`config.mk`:
```
export PLATFORM = ihp-sg13g2
export DESIGN_NAME = instruction_fetch_flat
export DESIGN_NICKNAME = d
export VERILOG_FILES = /design/src/rtl/bbtron_pkg.sv /design/src/rtl/instruction_fetch_if.sv /design/src/rtl/instruction_fetch_rise_detect.sv /design/src/rtl/instruction_fetch.sv /design/src/flat_wrapper.sv
export SDC_FILE = /design/constraint.sdc
export NUM_CORES = 1
export LEC_CHECK = 0
export BUFFER_PORTS_ARGS = -buffer_cell sg13g2_buf_1
export CAP_MARGIN = 20
export CORE_ASPECT_RATIO = 0.9
export CORE_UTILIZATION = 41
export CTS_CLUSTER_SIZE = 8
export DETAILED_ROUTE_END_ITERATION = 16
export PLACE_DENSITY = 0.68
export SLEW_MARGIN = 20
export SYNTH_ARGS = -nofsm -noshare
export SYNTH_HDL_FRONTEND = slang
export SYNTH_SLANG_ARGS = --single-unit
```
`constraint.sdc`:
```
create_clock -name clock -period 1.2 [get_ports clock]
set_input_delay 0.06 -clock clock [delete_from_list [all_inputs] [get_ports clock]]
set_output_delay 0.06 -clock clock [all_outputs]
set_load 0.01 [all_outputs]
```
`src/rtl/bbtron_pkg.sv`:
```
// Shared bbtron definitions: widths, opcode encodings, opcode field position,
// and the fetch-stage state type.
package bbtron_pkg;

  localparam int unsigned ADDR_W = 10;
  localparam int unsigned DATA_W = 32;

  localparam int unsigned OP_MSB = 31;
  localparam int unsigned OP_LSB = 26;

  typedef logic [OP_MSB-OP_LSB:0] opcode_t;

  localparam opcode_t OP_J   = 6'b010111;
  localparam opcode_t OP_BEQ = 6'b001001;
  localparam opcode_t OP_IN  = 6'b010101;
  localparam opcode_t OP_HLT = 6'b011000;

  typedef enum logic [1:0] {
    S_FETCH,
    S_EXEC,
    S_WAIT_IN,
    S_HALT
  } fetch_state_t;

  function automatic opcode_t get_opcode(input logic [DATA_W-1:0] word);
    return word[OP_MSB:OP_LSB];
  endfunction

endpackage

```
`src/rtl/instruction_fetch_if.sv`:
```
// Bus between the fetch stage (master) and the memory / decode side (slave).
interface instruction_fetch_if #(
  parameter int unsigned ADDR_W = bbtron_pkg::ADDR_W,
  parameter int unsigned DATA_W = bbtron_pkg::DATA_W
);

  logic [DATA_W-1:0] instruction;
  logic              branch_taken;
  logic              input_ack;
  logic [ADDR_W-1:0] addy;
  logic [DATA_W-1:0] ir;
  logic              ir_valid;
  logic              waiting_input;
  logic              in_commit;
  logic              halted;

  modport master (
    input  instruction, branch_taken, input_ack,
    output addy, ir, ir_valid, waiting_input, in_commit, halted
  );

  modport slave (
    output instruction, branch_taken, input_ack,
    input  addy, ir, ir_valid, waiting_input, in_commit, halted
  );

endinterface

```
`src/rtl/instruction_fetch_rise_detect.sv`:
```
// Synchronises an asynchronous level and emits a one-cycle pulse on 0->1.
// All flops reset to 1 so a level held high through reset is not an edge.
module rise_detect (
  input  logic clk_i,
  input  logic rst_ni,
  input  logic level_i,
  output logic rise_o
);

  logic sync1_q, sync2_q, hist_q;

  // two-flop synchroniser followed by one history flop
  always_ff @(posedge clk_i or negedge rst_ni) begin
    if (!rst_ni) begin
      sync1_q <= 1'b1;
      sync2_q <= 1'b1;
      hist_q  <= 1'b1;
    end else begin
      sync1_q <= level_i;
      sync2_q <= sync1_q;
      hist_q  <= sync2_q;
    end
  end

  assign rise_o = sync2_q & ~hist_q;

endmodule

```
`src/rtl/instruction_fetch.sv`:
```
// bbtron fetch/sequencing stage: owns the PC, latches the instruction
// register, resolves j/beq targets, stalls on `in`, stops on `hlt`.
module instruction_fetch
  import bbtron_pkg::*;
(
  input  logic              clock,
  input  logic              reset,
  instruction_fetch_if.master bus
);

  localparam logic [ADDR_W-1:0] PC_ONE = ADDR_W'(1);

  fetch_state_t      state_q, state_d;
  logic [ADDR_W-1:0] pc_q, pc_d;
  logic [DATA_W-1:0] ir_q, ir_d;
  logic              ack_rise;
  logic              ir_valid, waiting_input, in_commit, halted;

  rise_detect u_ack_rise (
    .clk_i  (clock),
    .rst_ni (reset),
    .level_i(bus.input_ack),
    .rise_o (ack_rise)
  );

  // state, program counter and instruction register
  always_ff @(posedge clock or negedge reset) begin
    if (!reset) begin
      state_q <= S_FETCH;
      pc_q    <= '0;
      ir_q    <= '0;
    end else begin
      state_q <= state_d;
      pc_q    <= pc_d;
      ir_q    <= ir_d;
    end
  end

  // next-state, PC update and status outputs
  always_comb begin
    state_d       = state_q;
    pc_d          = pc_q;
    ir_d          = ir_q;
    ir_valid      = 1'b0;
    waiting_input = 1'b0;
    in_commit     = 1'b0;
    halted        = 1'b0;
    unique case (state_q)
      S_FETCH: begin
        ir_d    = bus.instruction;
        state_d = S_EXEC;
      end
      S_EXEC: begin
        ir_valid = 1'b1;
        state_d  = S_FETCH;
        unique case (get_opcode(ir_q))
          OP_J:   pc_d = ir_q[ADDR_W-1:0];
          OP_BEQ: pc_d = bus.branch_taken ? ir_q[ADDR_W-1:0] : pc_q + PC_ONE;
          OP_IN:  state_d = S_WAIT_IN;
          OP_HLT: state_d = S_HALT;
          default: pc_d = pc_q + PC_ONE;
        endcase
      end
      S_WAIT_IN: begin
        waiting_input = 1'b1;
        if (ack_rise) begin
          in_commit = 1'b1;
          pc_d      = pc_q + PC_ONE;
          state_d   = S_FETCH;
        end
      end
      S_HALT: begin
        halted = 1'b1;
      end
      default: state_d = S_FETCH;
    endcase
  end

  assign bus.addy          = pc_q;
  assign bus.ir            = ir_q;
  assign bus.ir_valid      = ir_valid;
  assign bus.waiting_input = waiting_input;
  assign bus.in_commit     = in_commit;
  assign bus.halted        = halted;

endmodule
```
`src/flat_wrapper.sv`:
```
// flat-port wrapper written by rule: the top's interface ports become plain ports
module instruction_fetch_flat import bbtron_pkg::*;
  (clock, reset, bus_instruction, bus_branch_taken, bus_input_ack, bus_addy, bus_ir, bus_ir_valid, bus_waiting_input, bus_in_commit, bus_halted);
  instruction_fetch_if bus_i ();
  input  logic clock;
  input  logic reset;
  input wire logic [$bits(bus_i.instruction)-1:0] bus_instruction;
  input wire logic [$bits(bus_i.branch_taken)-1:0] bus_branch_taken;
  input wire logic [$bits(bus_i.input_ack)-1:0] bus_input_ack;
  output wire logic [$bits(bus_i.addy)-1:0] bus_addy;
  output wire logic [$bits(bus_i.ir)-1:0] bus_ir;
  output wire logic [$bits(bus_i.ir_valid)-1:0] bus_ir_valid;
  output wire logic [$bits(bus_i.waiting_input)-1:0] bus_waiting_input;
  output wire logic [$bits(bus_i.in_commit)-1:0] bus_in_commit;
  output wire logic [$bits(bus_i.halted)-1:0] bus_halted;
  assign bus_i.instruction = bus_instruction;
  assign bus_i.branch_taken = bus_branch_taken;
  assign bus_i.input_ack = bus_input_ack;
  assign bus_addy = bus_i.addy;
  assign bus_ir = bus_i.ir;
  assign bus_ir_valid = bus_i.ir_valid;
  assign bus_waiting_input = bus_i.waiting_input;
  assign bus_in_commit = bus_i.in_commit;
  assign bus_halted = bus_i.halted;
  instruction_fetch u_core (.clock(clock), .reset(reset), .bus(bus_i));
endmodule
```
==> impl_results.md, run 1 <==
* Reg2reg path depth at 7
* CTS Buffer Depth at 2
* HP Start: bus_instruction[20]
* Top post-synthesis cells by area: dfrbpq_1, mux2_1, o21ai_1, inv_1, a22oi_1
* HPWL Detailed at 6038 µm
* Slew Viols, Final at 0
* Final ANT Viol Nets at 0
* N_diodes at 0
* Sequential power share at 55.1%
* Crit. End Element: register
* Switching Share at 27.49%
* Seq cells post-synth at 47
* Pins over their fanout limit at 0
* Required @ worst endpoint at 1.30 ns
* RR Endpoint: u_core.bus.addy[7]
* Dominant cell type by area after synthesis: dfrbpq_1
* Seq/Total Area, Yosys at roughly three fifths
* Comb pwr share at 35.4%
* PnR worst setup slack at between 0.03 and 0.04 ns
* Power per cell area at 1228 nW/µm²
* Number of primary I/O pins at 82
* Final wirelength at 7839 µm
* First-pass GRT wire length at 12040 µm
* Core Region at 8764 µm²
* Tap cells at 0
* Synth Instances at 186
* Post-DP Area at between 4000 and 5000 µm²
* Peak supply drop at 6823 µV
* Share of layout cells above drive strength 1 at 8.333%
* NumNets Final at 361
* Root Buffer: buf_4
* Synth warn at 1
* Worst setup SP type: register
* Crit-path max FO at 8
* Final hold vios at 0
* Clk slew on worst S/H paths at about 0.040 ns
* Clock network power share at 9.5%
* H-tree levels at 3
* Fin crit period at 1.168 ns
* Clock Skews at around 0.0037 ns
* Final setup fails at 0
* Crit path kind: reg -> reg
* Placer Congestion at 0.5419
* Total Routing Usage GR at 6.368%
* Clock sink count at 47
* Leakage at ~260 nW
* Relative slew margins at between 90% and 100%
* Fmax at 856.0 MHz
* WHS Endpoint: u_core.bus.ir[20]
* Slowest-stage cell, CP: dfrbpq_2
* # DRC at 0
* Die Height at 126.1 µm
* Area Overhead vs Synth at 35.30%
* Largest net degree at the start of global routing at 9
* Initial core utilization at 43.11%
* Die area at 17170 µm²
* Max-cap violations at 0
* Die width at 136.2 µm
* Worst reg2reg path startpoint: u_core.bus.ir[28]
* Final setup TNS at 0 ns
* Hold WC Path Type: in -> reg
* Switching power at ~0.0017 W
* I/O Buffers at 81
* Synth cell types at 25
* Vias/cell at 5.401
* Post-synth top area share at 60.96%
* Critical Path AT at 1.27 ns
* Total CTS buffers at 9
* Period utilisation layout at 97.36%
* Vias in the first global route at ~1900
* TritonCTS clock tree: done
* Per-cell routed wire length at 24.19 µm
* Clock Latency Late Sink at 0.23 ns
* Post-Syn Area per Cell at approximately 20 µm²
* Initial DRT Pass Iterations at 4
* Worst Setup SP: u_core.bus.ir[28]
* Vias at approximately 1800
* Total grt overflow at 0
* Slew @ Worst Pin at 0.2372 ns
* Initial antenna violation count at 0
* Post-layout instance area at 5111 µm²
* Crit-path cells: nor2b_2 -> nand3_1 -> a221oi_1 -> buf_2 -> buf_8 -> mux2_1 -> a22oi_1
* Hold Path Stages at 2
* Mapped cell area at approximately 3800 µm²
* Pre-CTS WS at -0.02053 ns
* Register-to-register setup slack at 0.03 ns
* Internal at roughly 0.0046 W
* Floorplan row count at 23
* CP max stage delay at 0.21 ns
* Status: finished clean
* Syn Nets at roughly 220
* DR iter-0 viols at 60
* RSZ-0062 raised after global routing: true
==> metal layers <==
| layer | routed length (µm) | vias to the layer above | track usage [%] |
|---|---|---|---|
| Metal1 | - | 955 | - |
| Metal2 | 4028 | 780 | 14.52 |
| Metal3 | 3768 | 15 | 11.24 |
| Metal4 | 42 | 0 | 0 |
| Metal5 | 0 | - | 0 |
==> worst max-delay path by stage <==
stage | slack [ns] | endpoint | cells after the start
4_1_cts | 0.0009 | u_core.bus.addy[7] | 7
3_3_place_gp | 0.04 | u_core.bus.addy[5] | 7
2_1_floorplan | 0.07 | u_core.bus.addy[9] | 6
3_5_place_dp | -0.02 | u_core.bus.addy[7] | 7
6_report | 0.03 | u_core.bus.addy[7] | 7
5_1_grt | -0.04 | u_core.bus.addy[8] | 7
==> per-stage QoR <==
stage,util (%),power [W],hold slack (ns),cells
2_1_floorplan,-,0.004690,0.1108,186
5_1_grt,58.32,0.006687,0.003970,324
6_report,58.32,0.006277,0.01579,324
4_1_cts,56.92,0.006270,0.002647,316
3_3_place_gp,52.80,0.005589,0.1677,292
3_5_place_dp,52.80,0.005623,0.1697,292
==> logic make-up (layout without fill, tap and decap cells) <==
kind of cell	after synthesis	in the layout	share of synthesized area [%]
flip-flops	47	47	60.96
AND/OR/NAND/NOR	43	43	10.23
AO/OA/AOI/OAI	34	34	8.877
buffers and inverters	32	170	5.524
multiplexers	30	30	14.41
==> registers in the layout, indices dropped and copies added (netlist names) <==
| name | count |
|---|---|
| u_core.bus.addy | 10 |
| u_core.bus.ir | 32 |
| u_core.state_q | 2 |
| u_core.u_ack_rise.hist_q | 1 |
| u_core.u_ack_rise.sync1_q | 1 |
| u_core.u_ack_rise.sync2_q | 1 |
==> critical path, delay by kind of cell, from the launching register on <==
kind            cells  cell delay, ns
buf+inv             2            0.25
compound gates      2            0.23
flops               1            0.21
simple gates        2            0.19
mux                 1            0.16
==> synthesized netlist by cell type <==
| library cell | number |
|---|---|
| and2_1 | 6 |
| nand2_1 | 12 |
| a221oi_1 | 2 |
| nand4_1 | 1 |
| nand2b_1 | 1 |
| o21ai_1 | 21 |
| inv_1 | 22 |
| nand3b_1 | 3 |
| nor2b_1 | 2 |
| buf_1 | 5 |
| inv_4 | 1 |
| and3_1 | 1 |
| or2_1 | 1 |
| nand3_1 | 4 |
| dfrbpq_1 | 47 |
| nor4_1 | 2 |
| a22oi_1 | 9 |
| buf_2 | 3 |
| nor2_1 | 6 |
| nor2b_2 | 1 |
| nor3_1 | 2 |
| mux2_1 | 30 |
| buf_4 | 1 |
| a21oi_1 | 2 |
| and4_1 | 1 |
==> area by class of cell <==
cell class | count | area, µm²
timing repair buffer | 137 | 1256
clock buffer | 9 | 130.6
fill | 467 | 3652
inverter | 23 | 130.6
multi-input combinational | 107 | 1281
clock inverter | 1 | 5.443
sequential | 47 | 2308
==> power groups by stage <==
stage	sequential [W]	combinational (W)	clock, W
6_report	0.00346	0.00222	0.000596
3_3_place_gp	0.00346	0.00213	0
2_1_floorplan	0.00357	0.00112	0
3_5_place_dp	0.00347	0.00216	0
5_1_grt	0.00353	0.00248	0.000682
4_1_cts	0.00345	0.00220	0.000623
==> layout by cell type (no fill, tap or decap), types with 2 or more instances in the layout <==
cell type | Yosys | routed
buf_4 | 1 | 10
buf_8 | 0 | 5
nor2_1 | 6 | 6
a21oi_1 | 2 | 2
dfrbpq_2 | 0 | 3
nor3_1 | 2 | 2
inv_1 | 22 | 23
a22oi_1 | 9 | 9
dfrbpq_1 | 47 | 44
buf_1 | 5 | 108
a221oi_1 | 2 | 2
nand3b_1 | 3 | 3
nor2b_2 | 1 | 2
nand3_1 | 4 | 4
o21ai_1 | 21 | 21
and2_1 | 6 | 6
mux2_1 | 30 | 30
nand2_1 | 12 | 12
buf_2 | 3 | 5
dlygate4sd3_1 | 0 | 18
==> repair_timing <==
item	CTS	global route
setup endpoints to repair	9	10
setup buffers	1	3
pin swaps	0	10
hold endpoints to repair	13	5
gates resized for setup	2	4
cloned	0	0
hold buffers	13	5
No activity file was read; power rests on OpenSTA's default activity.
==> inputs of run 2 (changes only) <==
Settings changed: CORE_UTILIZATION 41 to 45, PLACE_DENSITY 0.68 to 0.74.
==> run 2 against run 1 <==
  * Maximum frequency decreased by 1.5%
  * Clock-buffer cell count unchanged
  * Critical endpoint unchanged
  * Die area decreased by 6.6%
  * Power decreased by 2.3%
  * Largest cell class unchanged
  * First-iteration DRC count increased by 22%
  * Critical path type unchanged
==> impl_results.md, run 2 (synthesis gave the netlist of run 1 again) <==
* Switching power at approximately 0.0017 W
* Commonest non-fill, non-tap cell in the layout: buf_1
* Final ANT Viol Nets at 0
* Critical Path AT at around 1.3 ns
* Clock Skews at 0.003293 ns
* Power per cell area at 1206 nW/µm²
* Post-DP Area at 4527 µm²
* Period utilisation layout at 98.88%
* Vias at 1697
* # DRC at 0
* Root Buffer: buf_4
* Clk slew on worst S/H paths at 0.04 ns
* Max-cap violations at 0
* CTS Buffer Depth at 2
* NumNets Final at roughly 360
* Total CTS buffers at 9
* Crit-path max FO at 7
* Total Routing Usage GR at 6.600%
* TritonCTS clock tree: done
* Max reg flops at 32
* HP Start: bus_instruction[29]
* Slew @ Worst Pin at 0.2184 ns
* Fmax at between 800 and 900 MHz
* Initial DRT Pass Iterations at 4
* Most frequent cells in the layout: buf_1, dfrbpq_1, mux2_1
* Vias in the first global route at 1736
* Final hold slack at approximately 0.010 ns
* Hold Path Stages at 3
* RR Endpoint: u_core.bus.addy[7]
* Comb pwr share at 33.8%
* Clock network power share at 9.6%
* Initial antenna violation count at 0
* Final hold vios at 0
* Die area at 16040 µm²
* Slew Viols, Final at 0
* Worst setup SP type: register
* Die Height at ~120 µm
* Final wirelength at 7666 µm
* Core Region at approximately 8000 µm²
* Final setup fails at 0
* Clock Latency Late Sink at around 0.23 ns
* Crit path kind: reg -> reg
* First-pass GRT wire length at 11440 µm
* Pins over their fanout limit at 0
* Status: finished clean
* Peak supply drop at 9395 µV
* Switching Share at 27.22%
* Required @ worst endpoint at 1.30 ns
* Placer Congestion at around 0.50
* Clock sink count at 47
* Die width at 131.6 µm
* Leakage at 216.0 nW
* Fin crit period at 1.187 ns
* Crit. End Element: register
* H-tree levels at 3
* Final core utilization at 63.70%
* Register-to-register setup slack at 0.01 ns
* I/O Buffers at 81
* Sequential power share at 56.6%
* Worst Setup SP: u_core.bus.ir[28]
* Post-layout instance area at 5086 µm²
* Area Overhead vs Synth at 34.63%
* Internal at about 0.0045 W
* Hold WC Path Type: in -> reg
* DR iter-0 viols at 73
* Fillers at 400
* Vias/cell at 5.287
* RSZ-0062 raised after global routing: true
* WHS Endpoint: u_core.bus.ir[29]
* Share of layout cells above drive strength 1 at 8.100%
* Largest net degree at the start of global routing at 9
* Initial core utilization at 47.32%
* HPWL Detailed at 5831 µm
* Reg2reg path depth at 7
* Relative slew margins at 91.29%
* Total grt overflow at 0
* Per-cell routed wire length at approximately 24 µm
* Tap cells at 0
* Number of primary I/O pins at 82
* Floorplan row count at 22
* N_diodes at 0
* Worst reg2reg path startpoint: u_core.bus.ir[28]
## run 2: per-stage QoR
step | total power [W] | instances | TNS, ns | setup WS [ns]
2_1_floorplan | 0.004690 | 186 | 0 | 0.07433
3_3_place_gp | 0.005450 | 282 | 0 | 0.03952
3_5_place_dp | 0.005507 | 282 | -0.2985 | -0.06070
4_1_cts | 0.006152 | 308 | 0 | 0.0003519
5_1_grt | 0.006519 | 321 | -0.4979 | -0.06820
6_report | 0.006133 | 321 | 0 | 0.01340
## run 2: worst max-delay path by stage
| stage | to | slack (ns) | depth (start not counted) |
|---|---|---|---|
| after floorplan | u_core.bus.addy[9] | 0.07 | 6 |
| final | u_core.bus.addy[7] | 0.01 | 7 |
| after global placement | u_core.bus.addy[5] | 0.04 | 7 |
| after CTS | u_core.bus.addy[7] | 0.0004 | 7 |
| after global routing | u_core.bus.addy[7] | -0.07 | 7 |
| after detailed placement | u_core.bus.addy[7] | -0.06 | 7 |
## run 2: power groups by stage
| stage | logic, W | registers, W | clock network (W) |
|---|---|---|---|
| after detailed placement | 0.00202 | 0.00349 | 0 |
| after CTS | 0.00206 | 0.00348 | 0.000613 |
| after global routing | 0.00231 | 0.00355 | 0.000661 |
| after floorplan | 0.00112 | 0.00357 | 0 |
| final | 0.00207 | 0.00347 | 0.000590 |
| after global placement | 0.00198 | 0.00347 | 0 |
## run 2: area by class of cell
class                   instances  area [µm²]  share of cell area [%]
flip-flops and latches         47        2306                   45.34
multi-input cells             107        1270                   24.97
repair buffers                134        1243                   24.44
clock buffers                   9       130.6                   2.569
inverters                      23       130.6                   2.569
clock inverters                 1       5.443                  0.1070
## run 2: critical path: stages (launching register included)
cell and delay [ns]:
dfrbpq_2 0.20, nor2b_2 0.12, nand3_1 0.10, a221oi_1 0.16
buf_2 0.14, buf_8 0.09, mux2_1 0.16, a22oi_1 0.08
## run 2: what timing repair did
| item | CTS | global route |
|---|---|---|
| pin swaps | 0 | 10 |
| hold endpoints to repair | 12 | 10 |
| hold buffers | 12 | 10 |
| setup buffers | 4 | 4 |
| gates cloned | 0 | 0 |
| resized for setup | 3 | 3 |
| setup endpoints to repair | 8 | 10 |
## run 2: layer usage
metal	wire length, µm	vias to the layer above	GRT usage (%)
Metal1	-	947	-
Metal2	4421	736	17.06
Metal3	3173	14	10.37
Metal4	70	0	0
Metal5	0	-	0
==> inputs of run 3 (changes only) <==
Settings changed: ABC_CLOCK_PERIOD_IN_PS set to 1200, CORE_MARGIN set to 22.
==> run 3 against run 2 <==
  * The flow now finishes with violations (negative setup slack)
  * First-iteration DRC count rose by 29%
  * Clock power barely moved
  * Flip-flop and latch count did not move
  * Largest cell class unchanged
  * Critical endpoint is now u_core.bus.addy[2]
  * Global-route usage is 0.58 points lower
  * Wire length increased by 8.2%
  * Power increased by 1.3%
  * Clock-buffer cell count is the same
  * Largest power group unchanged
  * Combinational power rose by 5%
==> impl_results.md, run 3 (synthesis gave the netlist of run 1 again) <==
* RSZ-0062 raised after global routing: true
* Metal3 WL at 3607 µm
* Area Overhead vs Synth at 35.16%
* Per-cell routed wire length at 25.35 µm
* Die Height at 130.9 µm
* Die area at approximately 18000 µm²
* Slew Viols, Final at 0
* Worst setup SP type: register
* Max reg flops at 32
* Critical Path AT at 1.30 ns
* Crit path kind: reg -> reg
* Clock sink count at 47
* Power per cell area at between 1000 and 1500 nW/µm²
* Period utilisation layout at 101.3%
* Final ANT Viol Nets at 0
* Floorplan row count at 22
* Vias at 1737
* Root Buffer: buf_4
* Total CTS buffers at 9
* PnR worst setup slack at -0.01579 ns
* Post-DP Area at between 4000 and 5000 µm²
* Vias in the first global route at ~1800
* Final setup fails at 1
* NumNets Final at approximately 360
* Status: finished with violations
* Max-cap violations at 0
* Failing checks: negative setup slack
* Clk slew on worst S/H paths at 0.04 ns
* Final wirelength at 8291 µm
* Crit-path max FO at 6
* Slew @ Worst Pin at between 0.3 and 0.4 ns
* DR iter-0 viols at 94
* Multi-input gate area at 1270 µm²
* Reg2reg path depth at 8
* Critical Path End: u_core.bus.addy[2]
* Leakage at around 220 nW
* RR Endpoint: u_core.bus.addy[2]
* Share of layout cells above drive strength 1 at 7.951%
* Worst Setup SP: u_core.bus.ir[29]
* First-pass GRT wire length at 11840 µm
* Post-layout instance area at 5106 µm²
* HPWL Detailed at roughly 6500 µm
* Final hold slack at around 0.023 ns
* Pre-CTS WS at -0.03702 ns
* Required @ worst endpoint at 1.29 ns
* Fin crit period at about 1.2 ns
* Register area at 2306 µm²
* Largest net degree at the start of global routing at 9
* Initial core utilization at a little under half
* Vias/cell at 5.312
* Wl on Metal2 at 4536 µm
* Tap cells at 0
* Placer Congestion at 0.5512
* CTS Buffer Depth at 2
* Die width at roughly 140 µm
* Number of primary I/O pins at 82
* Metal4 WL at 146 µm
* Commonest non-fill, non-tap cell in the layout: buf_1
* Peak supply drop at approximately 13000 µV
* Fillers at 392
* TritonCTS clock tree: done
* Relative slew margins at 87.51%
* I/O Buffers at 81
* Pins over their fanout limit at 0
* Initial DRT Pass Iterations at 4
* H-tree levels at 3
* Final hold vios at 0
* N_diodes at 0
* Register-to-register setup slack at -0.02 ns
* Hold WC Path Type: in -> reg
* Worst reg2reg path startpoint: u_core.bus.ir[29]
* Core Region at 8023 µm²
* Total grt overflow at 0
* Placed cells at 290
* Initial antenna violation count at 0
* Clock Latency Late Sink at 0.23 ns
* Crit. End Element: register
* Clock Skews at 0.007303 ns
* Most frequent cells in the layout: buf_1, dfrbpq_1, mux2_1
* # DRC at 0
* Total Routing Usage GR at 6.015%
* Final Non-Filler Cells at 327
* Fmax at 822.5 MHz
[run 3: what timing repair did]
item,CTS,global route
endpoints found under the setup margin,2,10
hold buffers,12,8
endpoints found under the hold margin,12,8
setup buffers,2,5
gates cloned,0,0
resized for setup,2,5
pin swaps,0,11
[run 3: critical path, stage by stage (launching register included)]
cell      delay (ns)
dfrbpq_2        0.20
nor2b_2         0.09
buf_1           0.08
mux2_1          0.13
a221oi_1        0.13
buf_2           0.15
buf_2           0.12
o21ai_1         0.07
a22oi_1         0.11
[run 3: report_power, final]
part / internal (W) / switching [W]
clock: 0.000278 / 0.000313
sequential: 0.00315 / 0.000302
combinational: 0.00107 / 0.00110
[run 3: area by class of cell]
cell class | count | area share [%]
clock buffers | 9 | 2.559
clock inverters | 1 | 0.1066
inverters | 23 | 2.559
multi-input cells | 107 | 24.88
flip-flops and latches | 47 | 45.17
repair buffers | 140 | 24.73
[run 3: layer usage]
metal	GRT usage, %	part of all wire (%)
Metal2	15.20	55
Metal3	9.512	44
Metal4	0	1.8
Metal5	0	0
[run 3: through the flow]
step / utilization, % / total power (W) / TNS [ns]
4_1_cts: 61.19 / 0.006217 / 0
2_1_floorplan: - / 0.004690 / 0
3_3_place_gp: 56.81 / 0.005504 / 0
5_1_grt: 63.64 / 0.006597 / -0.6974
3_5_place_dp: 56.81 / 0.005584 / -0.04057
6_report: 63.64 / 0.006215 / -0.01579
[run 3: worst min path at each step]
| stage | startpoint | depth (start not counted) | to |
|---|---|---|---|
| finish | bus_instruction[25] | 2 | u_core.bus.ir[25] |
| global route | bus_instruction[16] | 2 | u_core.bus.ir[16] |
| CTS | bus_instruction[31] | 2 | u_core.bus.ir[31] |
| detailed placement | bus_input_ack | 2 | u_core.u_ack_rise.sync1_q |
| global placement | bus_input_ack | 2 | u_core.u_ack_rise.sync1_q |
| floorplan | bus_input_ack | 1 | u_core.u_ack_rise.sync1_q |
